File: config.mk
export PLATFORM = asap7
export DESIGN_NAME = matmul_seq_ctrl
export DESIGN_NICKNAME = d
export VERILOG_FILES = /design/src/rtl/matmul_seq_ctrl.sv
export SDC_FILE = /design/constraint.sdc
export NUM_CORES = 1
export LEC_CHECK = 0
export ABC_AREA = 1
export BUFFER_PORTS_ARGS = -buffer_cell BUFx2_ASAP7_75t_R
export CORE_AREA = 1.2 1.2 9.4 15.6
export CORNER = TC
export CTS_CLUSTER_DIAMETER = 15
export CTS_CLUSTER_SIZE = 14
export DETAILED_ROUTE_END_ITERATION = 8
export DIE_AREA = 0 0 10.6 16.8
export GPL_TIMING_DRIVEN = 0
export PLACE_DENSITY = 0.9
export SYNTH_ARGS = -nofsm -noshare
export SYNTH_HDL_FRONTEND = slang
export SYNTH_SLANG_ARGS = --single-unit
File: constraint.sdc
# times in ps, capacitances in fF
create_clock -name clk -period 530 [get_ports clk]
set_clock_uncertainty 5 [all_clocks]
set_input_delay 106 -clock clk [delete_from_list [all_inputs] [get_ports clk]]
set_output_delay 106 -clock clk [all_outputs]
set_load 5 [all_outputs]
File: src/rtl/matmul_seq_ctrl.sv
// -----------------------------------------------------------------------------
// matmul_seq_ctrl
//
// Purpose:
//   Byte-serial front end for an N x N 8-bit matrix multiplier. Collects
//   matrix A and then matrix B as row-major byte streams over valid/ready. It
//   packs both into the operand buses and fires the multiplier with a
//   one-cycle trigmult strobe. After the multiplier latency it streams the
//   N*N result bytes back out over valid/ready.
//
// Ports:
//   clk, rst               clock, synchronous active-high reset
//   in_data/in_valid/      operand byte stream (A bytes 0..N*N-1, then B)
//   in_ready
//   out_data/out_valid/    result byte stream (row-major)
//   out_ready
//   A_out, B_out           packed operands, element (i,j) at [(i*N+j)*8 +: 8]
//   trigmult               multiplier start strobe (one cycle per job)
//   Res_in                 packed multiplier result, same packing as A_out
//   busy                   low only when idle (loading A, nothing accepted)
//   done                   high during the handshake of the last result byte
// -----------------------------------------------------------------------------
module matmul_seq_ctrl #(
    parameter int N        = 2,
    parameter int MULT_LAT = 1
) (
    input  logic               clk,
    input  logic               rst,
    input  logic [7:0]         in_data,
    input  logic               in_valid,
    output logic               in_ready,
    output logic [7:0]         out_data,
    output logic               out_valid,
    input  logic               out_ready,
    output logic [N*N*8-1:0]   A_out,
    output logic [N*N*8-1:0]   B_out,
    output logic               trigmult,
    input  logic [N*N*8-1:0]   Res_in,
    output logic               busy,
    output logic               done
);

    localparam int             NN       = N * N;
    localparam int             IW       = $clog2(NN + 1);
    localparam logic [IW-1:0]  LAST_IDX = IW'(NN - 1);
    localparam logic [3:0]     LAT_LOAD = 4'(MULT_LAT - 1);

    typedef enum logic [2:0] {
        S_LOAD_A,
        S_LOAD_B,
        S_TRIG,
        S_WAIT,
        S_SEND
    } state_t;

    state_t          r_state;
    state_t          w_state_next;
    logic [IW-1:0]   r_idx;
    logic [3:0]      r_lat_cnt;
    logic [7:0]      r_out_data;
    logic            r_out_valid;

    logic            w_loading;
    logic            w_in_xfer;
    logic            w_out_xfer;
    logic            w_idx_last;
    logic [IW-1:0]   w_res_sel;
    logic [7:0]      w_res_byte;

    assign w_loading  = (r_state == S_LOAD_A) || (r_state == S_LOAD_B);
    assign w_in_xfer  = w_loading && in_valid;
    assign w_out_xfer = r_out_valid && out_ready;
    assign w_idx_last = (r_idx == LAST_IDX);

    assign out_data  = r_out_data;
    assign out_valid = r_out_valid;

    // -------------------------------------------------------------------------
    // FSM process 1: state register
    // -------------------------------------------------------------------------
    always_ff @(posedge clk) begin
        if (rst) begin
            r_state <= S_LOAD_A;
        end else begin
            r_state <= w_state_next;
        end
    end

    // -------------------------------------------------------------------------
    // FSM process 2: next-state logic
    // -------------------------------------------------------------------------
    always_comb begin
        w_state_next = r_state;
        case (r_state)
            S_LOAD_A: if (w_in_xfer && w_idx_last)  w_state_next = S_LOAD_B;
            S_LOAD_B: if (w_in_xfer && w_idx_last)  w_state_next = S_TRIG;
            S_TRIG:                                 w_state_next = S_WAIT;
            S_WAIT:   if (r_lat_cnt == 4'd0)        w_state_next = S_SEND;
            S_SEND:   if (w_out_xfer && w_idx_last) w_state_next = S_LOAD_A;
            default:                                w_state_next = S_LOAD_A;
        endcase
    end

    // -------------------------------------------------------------------------
    // FSM process 3: state-decoded outputs. Held low while rst is asserted so
    // that a reset mid-job never lets a strobe or handshake escape.
    // -------------------------------------------------------------------------
    always_comb begin
        in_ready = 1'b0;
        trigmult = 1'b0;
        busy     = 1'b0;
        done     = 1'b0;
        if (!rst) begin
            in_ready = w_loading;
            trigmult = (r_state == S_TRIG);
            busy     = !((r_state == S_LOAD_A) && (r_idx == '0));
            done     = (r_state == S_SEND) && w_out_xfer && w_idx_last;
        end
    end

    // -------------------------------------------------------------------------
    // Result byte selection. Entering SEND presents byte 0; each accepted
    // byte preloads the next one so out_data is registered yet never lags.
    // -------------------------------------------------------------------------
    assign w_res_sel = (r_state == S_WAIT) ? '0 : (r_idx + IW'(1));

    always_comb begin
        w_res_byte = '0;
        for (int k = 0; k < NN; k++) begin
            if (w_res_sel == IW'(k)) begin
                w_res_byte = Res_in[k*8 +: 8];
            end
        end
    end

    // -------------------------------------------------------------------------
    // Counters and output registers
    // -------------------------------------------------------------------------
    always_ff @(posedge clk) begin
        if (rst) begin
            r_idx       <= '0;
            r_lat_cnt   <= '0;
            r_out_data  <= '0;
            r_out_valid <= 1'b0;
        end else begin
            case (r_state)
                S_LOAD_A, S_LOAD_B: begin
                    if (w_in_xfer) begin
                        r_idx <= w_idx_last ? '0 : (r_idx + IW'(1));
                    end
                end
                S_TRIG: begin
                    r_lat_cnt <= LAT_LOAD;
                end
                S_WAIT: begin
                    if (r_lat_cnt == 4'd0) begin
                        r_idx       <= '0;
                        r_out_valid <= 1'b1;
                        r_out_data  <= w_res_byte;
                    end else begin
                        r_lat_cnt <= r_lat_cnt - 4'd1;
                    end
                end
                S_SEND: begin
                    if (w_out_xfer) begin
                        if (w_idx_last) begin
                            r_idx       <= '0;
                            r_out_valid <= 1'b0;
                        end else begin
                            r_idx      <= r_idx + IW'(1);
                            r_out_data <= w_res_byte;
                        end
                    end
                end
                default: ;
            endcase
        end
    end

    // -------------------------------------------------------------------------
    // Operand storage: one byte register per element of A and of B. The
    // registers keep their contents between jobs.
    // -------------------------------------------------------------------------
    for (genvar gi = 0; gi < NN; gi++) begin : g_elem
        logic [7:0] r_a_byte;
        logic [7:0] r_b_byte;

        always_ff @(posedge clk) begin
            if (rst) begin
                r_a_byte <= '0;
                r_b_byte <= '0;
            end else if (w_in_xfer && (r_idx == IW'(gi))) begin
                if (r_state == S_LOAD_A) begin
                    r_a_byte <= in_data;
                end else begin
                    r_b_byte <= in_data;
                end
            end
        end

        assign A_out[gi*8 +: 8] = r_a_byte;
        assign B_out[gi*8 +: 8] = r_b_byte;
    end

endmodule

======== Word level (Yosys, flattened, before mapping) ========
Cells that the tools add are included.
storage, ports and cells
  output and inout port bits .............. 77
  register bits ........................... 83
  input port bits ......................... 44
  logic and storage cells ................. 97
operators by class
  add/subtract/negate cells ............... 2
  bitwise logic cells ..................... 1
  reduce and logical (&&, ||, !) cells .... 33
  equality and inequality tests ........... 19
  multiplexer cells ....................... 29
operator list
  kind                                                  count
  two-way mux 8 bit                                     7
  two-way mux 3 bit                                     9
  equality test 3 x 2 -> 1 bit (second input constant)  6
  AND reduction 2 bit                                   9
  one-hot mux 8 bit (2 select lines)                    1
  AND reduction 4 bit                                   4
  one-hot mux 3 bit (5 select lines)                    1
  != test 2 bit (second input constant)                 7
  logical AND 1 bit                                     10
  equality test 3 x 1 -> 1 bit (second input constant)  3
  logical NOT 3 bit                                     3
  one-hot mux 3 bit (3 select lines)                    1
  one-hot mux 4 bit (2 select lines)                    1
  two-way mux 1 bit                                     7
  logical NOT 4 bit                                     1
  two-way mux 4 bit                                     1
  != test 2 x 1 -> 1 bit (second input constant)        2
  nonzero test 2 bit                                    2
  subtractor 4 x 1 -> 4 bit (second input constant)     1
  adder 3 x 1 -> 3 bit (second input constant)          1
  equality test 3 bit (second input constant)           1
  nonzero test 3 bit                                    1
  one-hot mux 1 bit (2 select lines)                    1
  OR reduction 2 bit                                    1
  3 further kinds                                       3

======== Depth between registers and ports, before layout ========
Gate-level depths: netlist of run 1.
  depth after elaboration ................. 10
  depth in mapped cells ................... 9
  gate-level depth less buffers ........... 8

======== Worst setup path after synthesis of run 1 ========
Ideal clock, no wire load.
  kind .................................... register -> output
  start point ............................. reg r_state[2]
  end point ............................... out done
  slack ................................... 201.9 ps
  required time ........................... 419.0 ps
  data arrival time ....................... 217.1 ps
  stages on the path, launching flop included .. 7
  path buffers ............................ 1
  cells stage by stage .................... DFFHQNx1 -> BUFx6f -> INVx3 -> NAND3x1 -> NOR2x2 -> NOR3x1 -> AND3x1
on the way
  cells in the longest elaborated chain, start to end .. 4
RTL lines
  element                          RTL line  text
  start, declared                  56        state_t r_state;
  start signal, assigned           85        r_state <= w_state_next;
  equality test 3 bit              117       done = (r_state == S_SEND) && w_out_xfer && w_idx_last;
  logical AND 1 bit (2 in series)  117
  two-way mux 1 bit                113       if (!rst) begin
  end, declared                    40        output logic done
Every way passes these cells.

======== Final worst setup path of run 1 ========
Ends and elaborated chain as after synthesis.

==> impl_metrics.json, run 1 <==
{
  "critical-path-slowest-cell": "DFFHQNx1",
  "cts_buffers": 9,
  "async_flop_share_pct": 0,
  "syn_area_per_cell_sq_um": 0.133,
  "r2r-start": "r_state[0]",
  "yosysUniqueCellTypes": 27,
  "cts_setup_buffers": 0,
  "fmax_mhz": 2350,
  "slew_headroom_pct": 72.8,
  "final_max_slew_viol_count": 0,
  "setup_violations": 0,
  "drt-m2-wl_um": 438,
  "wl_m3_um": 817,
  "clk_pin_slew_worst_paths_ps": 29,
  "cts_hold_buf": 0,
  "port_buffers": 120,
  "finalSetupTns_ps": 0,
  "power_leakage_nw": 77.3,
  "yosysTopAreaCellShare_pct": 36.3,
  "yosys_warnings": 1,
  "regToRegSetupSlack_ps": 254,
  "worst_ep_arrival_time_ps": 314,
  "syn_inst": 502,
  "cp_data_required_time_ps": 419,
  "path_class": "reg2out",
  "die_w_um": 10.6,
  "place_congestion": 0.580,
  "worstPathMaxFanout": 8,
  "drt_wl_total_um": 1430,
  "worstHoldPathType": "reg2reg",
  "power.density_nw_per_um2": 5160,
  "ys_ff_latch": 83,
  "dr.pass1.iters": 4,
  "cts_max_level": 3,
  "final-hold-violation-count": 0,
  "clkLatencyLatePin_ps": 67,
  "m4RoutedLength_um": 123,
  "num_vias": 4591,
  "grt_max_degree": 17,
  "layout_min_cycle_time_ps": 425,
  "die_h_um": 16.8,
  "synth.most_common_cell": "INVx1",
  "tightest_slew_ps": 87.1,
  "grt_pass1_vias": 4631,
  "num_antenna_cells": 0,
  "peakVddDrop_v": 0.00173,
  "crit_chain": "BUFx6f -> INVx3 -> NAND3x1 -> NOR2x2 -> NOR3x1 -> AND3x1 -> BUFx2",
  "drive_gt1_share_pct": 33.5,
  "cts_tree": "built",
  "rows": 52,
  "syn-num-nets": 546,
  "drt_iter0_drc": 72,
  "cpPeakStageDelay_ps": 59,
  "ios": 121,
  "clockBufferDepth": 2,
  "drc": 0,
  "timing.final.crit_share_pct": 80.2,
  "vias_per_cell": 6.19,
  "grt_usage_pct": 10.0,
  "yosysTopAreaCell": "DFFHQNx1",
  "rr_endpoint": "out_data[2]",
  "maxUsedRoutingLayer": "M5",
  "post_cts_resized": 0,
  "final_antenna_net_count": 0,
  "grt_overflow": 0,
  "ys_seq_area_share_pct": 36.3,
  "r2r_cells": 8,
  "root_buffer": "BUFx4",
  "placement.cell_area_sq_um": 78.5,
  "synth_ff_type": "DFFHQNx1",
  "area_delta_synth_final_pct": 22.3,
  "initial_core_util_pct": 58.2,
  "die_area_sq_um": 178,
  "syn_area_sq_um": 66.7,
  "netlist_top_cells_count": "INVx1 (102), DFFHQNx1 (83), NOR2x1 (56), AOI211x1 (51), AOI21x1 (33)",
  "fin_nets": 677,
  "grt_pass1_wl_um": 2280,
  "core_sq_um": 114,
  "fin_area_sq_um": 81.6,
  "synth_area_leaders": "DFFHQNx1 (36%), AOI211x1 (13%), NOR2x1 (7.3%), INVx1 (6.7%), AOI21x1 (5.8%)",
  "cts_sinks": 83,
  "wire_per_inst_um": 1.92,
  "worstSetupStartpointType": "register",
  "max_cap_violations": 0,
  "rsz0062_at_grt": "false",
  "final_core_util_pct": 71.3,
  "hpwl_um": 1160,
  "crit_start": "r_state[2]",
  "status": "completed",
  "crit_path_end": "done",
  "p_total_mw": 0.421,
  "end_kind": "primary output"
}
## kinds of logic after synthesis
kind of cell	Yosys count	synth area share, %
and+or+nand+nor	146	22.7
AOI/OAI and AO/OA	130	26.8
DFF	83	36.3
buffers and inverters	143	14.2
## area by class of cell
class	count	area (sq um)
clock buffers	12	2.23
clock inverters	4	0.889
fillers	537	32.9
repair buffers	120	8.75
well taps	104	3.03
inverters	108	4.86
flip-flops and latches	83	24.2
multi-input cells	276	33.0
plain buffers	35	4.64
## power breakdown
part,leakage [nW],internal (mW),switching [mW]
combinational,55.2,0.0233,0.0388
clock,3.82,0.0925,0.0751
sequential,18.3,0.190,0.00137
## worst min-delay path by stage
stage                                     start               endpoint  slack [ps]  cells past startpoint
after CTS                 g_elem[3].r_a_byte[4]  g_elem[3].r_a_byte[4]          53                      1
after global placement    g_elem[3].r_a_byte[4]  g_elem[3].r_a_byte[4]          53                      1
after floorplan           g_elem[3].r_a_byte[1]  g_elem[3].r_a_byte[1]          51                      1
final                     g_elem[3].r_b_byte[2]  g_elem[3].r_b_byte[2]          53                      1
after detailed placement  g_elem[3].r_a_byte[4]  g_elem[3].r_a_byte[4]          53                      1
after global routing      g_elem[3].r_a_byte[7]  g_elem[3].r_a_byte[7]          55                      1
## metrics by stage
stage / std cells / hold WS (ps) / setup WS, ps
5_1_grt: 742 / 54.7 / 92.7
3_3_place_gp: 726 / 53.4 / 156
2_1_floorplan: 502 / 51.4 / 202
6_report: 742 / 52.8 / 105
4_1_cts: 742 / 53.3 / 103
3_5_place_dp: 726 / 52.8 / 155
## registers in the layout, summed over array words and instances, names as in the netlist
register / count
g_elem.r_a_byte: 32
g_elem.r_b_byte: 32
out_data: 8
r_lat_cnt: 4
r_idx: 3
r_state: 3
out_valid: 1
## cells in the final DEF (no fill, tap or decap), drive strengths merged
cell and count:
INV 110, AND4 1, DFFHQN 83, BUF 167, AND2 6, AOI21 33, AND3 31, NOR3 10
CKINVDC 2, AO21 2, NOR2 64, OA21 18, OAI21 24, NAND3 11, AOI22 1, OA211 1
NAND2 23, AOI211 51
## layer usage
layer  global-route usage (%)  up-vias
M7                          0        -
M6                          0        0
M5                       2.53        0
M4                       3.47       52
M3                       24.0      244
M2                       17.8     2430
M1                          -     1865
## critical path: cells and delay by family, from the launching register on
| kind | cells | cell delay, ps |
|---|---|---|
| buf+inv | 3 | 65 |
| simple gates | 4 | 123 |
| flops | 1 | 59 |
No activity file was read; power rests on OpenSTA's default activity.
==> run 2: changes to the inputs <==
==> config.mk (replaced) <==
export PLATFORM = asap7
export DESIGN_NAME = matmul_seq_ctrl
export DESIGN_NICKNAME = d
export VERILOG_FILES = /design/src/rtl/matmul_seq_ctrl.sv
export SDC_FILE = /design/constraint.sdc
export NUM_CORES = 1
export LEC_CHECK = 0
export ABC_AREA = 0
export BUFFER_PORTS_ARGS = -buffer_cell BUFx2_ASAP7_75t_R
export CORE_AREA = 1.2 1.2 9.1 15.2
export CORNER = TC
export CTS_CLUSTER_DIAMETER = 15
export CTS_CLUSTER_SIZE = 14
export DETAILED_ROUTE_END_ITERATION = 8
export DIE_AREA = 0 0 10.3 16.4
export GPL_TIMING_DRIVEN = 0
export PLACE_DENSITY = 0.86
export SYNTH_ARGS = -nofsm -noshare
export SYNTH_HDL_FRONTEND = slang
export SYNTH_SLANG_ARGS = --single-unit
==> constraint.sdc (replaced) <==
# times in ps, capacitances in fF
create_clock -name clk -period 450 [get_ports clk]
set_clock_uncertainty 5 [all_clocks]
set_input_delay 90 -clock clk [delete_from_list [all_inputs] [get_ports clk]]
set_output_delay 90 -clock clk [all_outputs]
set_load 5 [all_outputs]
==> run 2 against run 1 <==
Sequential cell count did not move. Combinational power up 140%. Clock power is 5% lower. Non-clock buffer count up 2. Critical path depth unchanged. Total power is 31% higher. Die area shrank 5.1%. Via count up 0.81%. First-iteration DRC count is 72% higher. Register-to-register slack worse by 82 ps. Hold slack worse by 5.2 ps. Sequential share of layout area increased by 4.4 points.
==> impl_metrics.json, run 2 <==
{
  "final_max_slew_viol_count": 0,
  "wire_per_inst_um": 1.93,
  "power.switching_mw": 0.168,
  "setup_violations": 0,
  "cpPeakStageDelay_ps": 64,
  "rsz0062_at_grt": "false",
  "cts_tree": "built",
  "die_w_um": 10.3,
  "clk_pin_slew_worst_paths_ps": 27,
  "clockPowerShare_pct": 28.7,
  "grt_usage_pct": 9.40,
  "regToRegSetupSlack_ps": 173,
  "final-hold-violation-count": 0,
  "comb_power_share_pct": 26.7,
  "crit_chain": "BUFx4f -> AND4x1 -> BUFx2 -> BUFx2 -> AND3x1 -> NOR2x1 -> BUFx2",
  "area_delta_synth_final_pct": 24.4,
  "vias_per_cell": 6.78,
  "ys_ff_latch": 83,
  "initial_core_util_pct": 52.9,
  "swShare_pct": 30.4,
  "grt_pass1_vias": 4455,
  "peakVddDrop_v": 0.00204,
  "preCtsSetupSlack_ps": 78.7,
  "slew_headroom_pct": 72.6,
  "synth.most_common_cell": "INVx1",
  "path_class": "reg2out",
  "grt_overflow": 0,
  "yosysTopAreaCellShare_pct": 42.4,
  "hpwl_um": 1020,
  "synth_area_leaders": "DFFHQNx1 (42%), OA211x2 (15%), NAND2x1 (7.5%), INVx1 (6.4%), AO21x1 (5.8%)",
  "ios": 121,
  "fmax_mhz": 2310,
  "critPathTopFamily": "buffers and inverters",
  "synth_ff_type": "DFFHQNx1",
  "status": "completed",
  "final_core_util_pct": 65.8,
  "rows": 51,
  "drive_gt1_share_pct": 45.3,
  "drt_iter0_drc": 124,
  "num_antenna_cells": 0,
  "m4RoutedLength_um": 110,
  "crit_top_cell": "BUFx2",
  "wl_m3_um": 706,
  "fin_nets": 620,
  "async_flop_share_pct": 0,
  "timing.final.crit_share_pct": 96.3,
  "yosysUniqueCellTypes": 31,
  "worstPathMaxFanout": 10,
  "cts_sinks": 83,
  "setup_slack_ps": 16.9,
  "cp_data_required_time_ps": 355,
  "grt_max_degree": 15,
  "drt-m2-wl_um": 417,
  "crit_buf_inv": 4,
  "worst_ep_arrival_time_ps": 338,
  "num_vias": 4628,
  "finalSetupTns_ps": 0,
  "root_buffer": "BUFx4",
  "syn_inst": 444,
  "clockBufferDepth": 2,
  "power_leakage_nw": 73.1,
  "cts_buffers": 9,
  "layout_min_cycle_time_ps": 433,
  "max_cap_violations": 0,
  "grt_pass1_wl_um": 2090,
  "critical-path-slowest-cell": "DFFHQNx1",
  "die_area_sq_um": 169,
  "final_antenna_net_count": 0,
  "power.density_nw_per_um2": 7790,
  "yosysTopAreaCell": "DFFHQNx1",
  "end_kind": "primary output",
  "yosys_warnings": 1,
  "clkLatencyLatePin_ps": 64,
  "worstHoldPathType": "in2reg",
  "whs_ps": 47.7,
  "fin_cells": 683,
  "seq_power_share_pct": 44.6,
  "worstSetupStartpointType": "register",
  "ys_seq_area_share_pct": 42.4,
  "fillers": 596,
  "syn-num-nets": 488,
  "placed_cells": 665,
  "dr.pass1.iters": 4,
  "p_int_mw": 0.385,
  "cts_max_level": 3,
  "layout_commonest_cell": "BUFx2",
  "tightest_slew_ps": 87.7,
  "drt_wl_total_um": 1320,
  "post_cts_resized": 0,
  "drc": 0,
  "netlist_top_cells_count": "INVx1 (84), DFFHQNx1 (83), OA211x2 (72), NAND2x1 (49), AO21x1 (38)",
  "port_buffers": 119,
  "syn_area_sq_um": 57.1,
  "core_sq_um": 108,
  "mostFrequentLayoutCells": "BUFx2 (136), INVx1 (84), DFFHQNx1 (83)",
  "place_congestion": 0.559,
  "syn_area_per_cell_sq_um": 0.129,
  "die_h_um": 16.4
}
[run 2: kinds of logic after synthesis]
kind of cell | after synthesis | share of synthesized area [%]
AO/OA/AOI/OAI | 143 | 28.6
buffers and inverters | 121 | 13.3
AND/OR/NAND/NOR | 96 | 15.5
flip-flops | 83 | 42.4
XOR/XNOR | 1 | 0.281
[run 2: worst register-to-register path, delay by kind of cell (launching register included)]
family	cells	stage delay, ps
compound gates	2	57
simple gates	3	88
buf+inv	2	45
flops	1	72
[run 2: layer usage]
| layer | vias to the layer above | GRT usage (%) | part of all wire, % |
|---|---|---|---|
| M7 | - | 0 | 0 |
| M6 | 0 | 0 | 0 |
| M5 | 0 | 3.52 | 6.3 |
| M4 | 96 | 2.74 | 8.3 |
| M3 | 347 | 21.6 | 54 |
| M2 | 2394 | 17.4 | 32 |
| M1 | 1791 | - | - |
[run 2: area by class of cell]
type                    instances  area, sq um  area share, %
clock buffers                  13         1.79           2.53
inverters                      85         3.73           5.26
well taps                     102         2.97           4.19
plain buffers                  36         3.86           5.44
flip-flops and latches         83         24.2           34.1
clock inverters                 3        0.292          0.411
repair buffers                121         8.85           12.5
multi-input cells             240         25.3           35.6
[run 2: worst paths after layout]
check	end	from	cells past startpoint
max	busy	r_state[1]	7
min	r_lat_cnt[2]	rst	2
max reg2reg	out_data[4]	r_lat_cnt[1]	7
min reg2reg	r_lat_cnt[3]	r_lat_cnt[3]	2
[run 2: per-stage QoR]
step	cell area [sq um]	power, mW
2_1_floorplan	57.1	0.369
3_3_place_gp	68.7	0.402
3_5_place_dp	68.7	0.403
4_1_cts	70.8	0.552
5_1_grt	71.0	0.566
6_report	71.0	0.553
[run 2: what timing repair did]
action | in CTS | in global routing
endpoints found under the hold margin | 0 | 0
hold buffers | 0 | 0
setup buffers | 0 | 2
setup endpoints to repair | 0 | 1
[run 2: power by group through the flow]
stage	combinational (mW)	clock, mW	sequential [mW]
floorplan	0.113	0	0.256
global placement	0.145	0	0.256
detailed placement	0.146	0	0.257
CTS	0.147	0.158	0.247
global route	0.153	0.165	0.248
finish	0.148	0.159	0.247
==> run 3: changes to the inputs <==
--- a/config.mk
+++ b/config.mk
@@ -15,6 +15,8 @@
 export DIE_AREA = 0 0 10.3 16.4
 export GPL_TIMING_DRIVEN = 0
 export PLACE_DENSITY = 0.86
+export REMOVE_ABC_BUFFERS = 1
+export SKIP_CTS_REPAIR_TIMING = 1
 export SYNTH_ARGS = -nofsm -noshare
 export SYNTH_HDL_FRONTEND = slang
 export SYNTH_SLANG_ARGS = --single-unit
==> run 3 against run 2 <==
Sequential power increased by 2%. Global-route usage fell by 0.37 points. Worst setup slack gained 8.2 ps. Cell area fell by 5.0%. First-iteration DRC count fell by 1.6%. Fmax is 1.9% higher. Non-clock buffer count decreased by 36. Die area unchanged. Sequential cell count did not move. Largest cell class unchanged.
==> impl_metrics.json, run 3 (same netlist as run 2, synthesis figures left out) <==
{
  "worst_ep_arrival_time_ps": 330,
  "area_delta_synth_final_pct": 18.1,
  "r2r_cells": 5,
  "final_max_slew_viol_count": 0,
  "grt_usage_pct": 9.02,
  "final-hold-violation-count": 0,
  "drive_gt1_share_pct": 42.4,
  "setup_slack_ps": 25.0,
  "rows": 51,
  "drc": 0,
  "status": "completed",
  "preCtsSetupSlack_ps": 58.4,
  "dr.pass1.iters": 4,
  "vias_per_cell": 6.84,
  "rr_endpoint": "out_data[6]",
  "timing.final.crit_share_pct": 94.4,
  "final_core_util_pct": 62.5,
  "path_class": "reg2out",
  "root_buffer": "BUFx4",
  "power.density_nw_per_um2": 7900,
  "drt-m2-wl_um": 418,
  "setup_violations": 0,
  "layout_min_cycle_time_ps": 425,
  "cts_buffers": 9,
  "cp_data_required_time_ps": 355,
  "peakVddDrop_v": 0.00247,
  "die_area_sq_um": 169,
  "placement.cell_area_sq_um": 65.3,
  "regToRegSetupSlack_ps": 110,
  "final_antenna_net_count": 0,
  "cts_max_level": 3,
  "drt_iter0_drc": 122,
  "slew_headroom_pct": 56.2,
  "tightest_slew_ps": 140,
  "worstHoldPathType": "in2reg",
  "grt_pass1_wl_um": 1990,
  "wire_per_inst_um": 1.98,
  "die_h_um": 16.4,
  "fin_nets": 584,
  "clkLatencyLatePin_ps": 64,
  "min_to": "out_valid",
  "clk_pin_slew_worst_paths_ps": 28,
  "grt_overflow": 0,
  "wl_m3_um": 699,
  "num_antenna_cells": 0,
  "place_congestion": 0.538,
  "max_cap_violations": 0,
  "grt_pass1_vias": 4166,
  "end_kind": "primary output",
  "cts_tree": "built",
  "r2r-start": "r_state[1]",
  "finalSetupTns_ps": 0,
  "ios": 121,
  "drt_wl_total_um": 1280,
  "layout_commonest_cell": "BUFx2",
  "die_w_um": 10.3,
  "clockBufferDepth": 2,
  "hpwl_um": 971,
  "port_buffers": 120,
  "min_path_cells": 2,
  "worstPathMaxFanout": 19,
  "rsz0062_at_grt": "false",
  "fillers": 563,
  "cts_sinks": 83,
  "fmax_mhz": 2350,
  "worstSetupStartpointType": "register",
  "fin_area_sq_um": 67.4,
  "initial_core_util_pct": 52.9,
  "core_sq_um": 108,
  "hold_start": "rst",
  "num_vias": 4426,
  "m4RoutedLength_um": 103,
  "grt_max_degree": 54,
  "power_leakage_nw": 64.7,
  "mostFrequentLayoutCells": "BUFx2 (120), INVx1 (83), DFFHQNx1 (81)"
}
-- run 3: routing by layer --
| layer | part of all wire [%] | track usage [%] | vias to the layer above |
|---|---|---|---|
| M4 | 8.0 | 2.45 | 74 |
| M1 | - | - | 1719 |
| M2 | 33 | 17.2 | 2323 |
| M7 | 0 | 0 | - |
| M6 | 0 | 0 | 0 |
| M3 | 54 | 20.7 | 310 |
| M5 | 4.8 | 3.08 | 0 |
-- run 3: how the worst max path moves through the flow --
stage          slack, ps  startpoint  cells after the start  endpoint
3_5_place_dp          58  r_state[2]                      4      busy
5_1_grt               17  r_state[1]                      4      busy
2_1_floorplan         49         rst                      2      done
6_report              25  r_state[1]                      4      busy
3_3_place_gp         -60         rst                      4  trigmult
4_1_cts              -16  r_state[0]                      4      busy
-- run 3: where the power goes --
| group | switching, mW | internal, mW | total (mW) |
|---|---|---|---|
| logic | 0.0752 | 0.0564 | 0.132 |
| registers | 0.0117 | 0.241 | 0.253 |
| clock network | 0.0829 | 0.0655 | 0.148 |
-- run 3: final cells by class --
cell class	count	area [sq um]	area share, %
clock buffers	10	1.36	2.01
clock inverters	6	0.758	1.12
inverters	85	3.75	5.56
multi-input cells	240	25.3	37.5
flip-flops and latches	83	24.2	35.9
well taps	102	2.97	4.41
repair buffers	121	9.07	13.4
-- run 3: stage by stage --
| stage | cells | hold WS (ps) | power [mW] |
|---|---|---|---|
| 5_1_grt | 647 | 46.0 | 0.545 |
| 3_5_place_dp | 631 | 55.3 | 0.393 |
| 6_report | 647 | 47.0 | 0.533 |
| 2_1_floorplan | 408 | 53.5 | 0.357 |
| 4_1_cts | 647 | 45.9 | 0.532 |
| 3_3_place_gp | 630 | 55.8 | 0.390 |
-- run 3: critical path: stages, from the launching register on --
cell      delay, ps
DFFHQNx1        100
AND4x2           84
AND3x1           37
NOR2x1           11
BUFx2            30
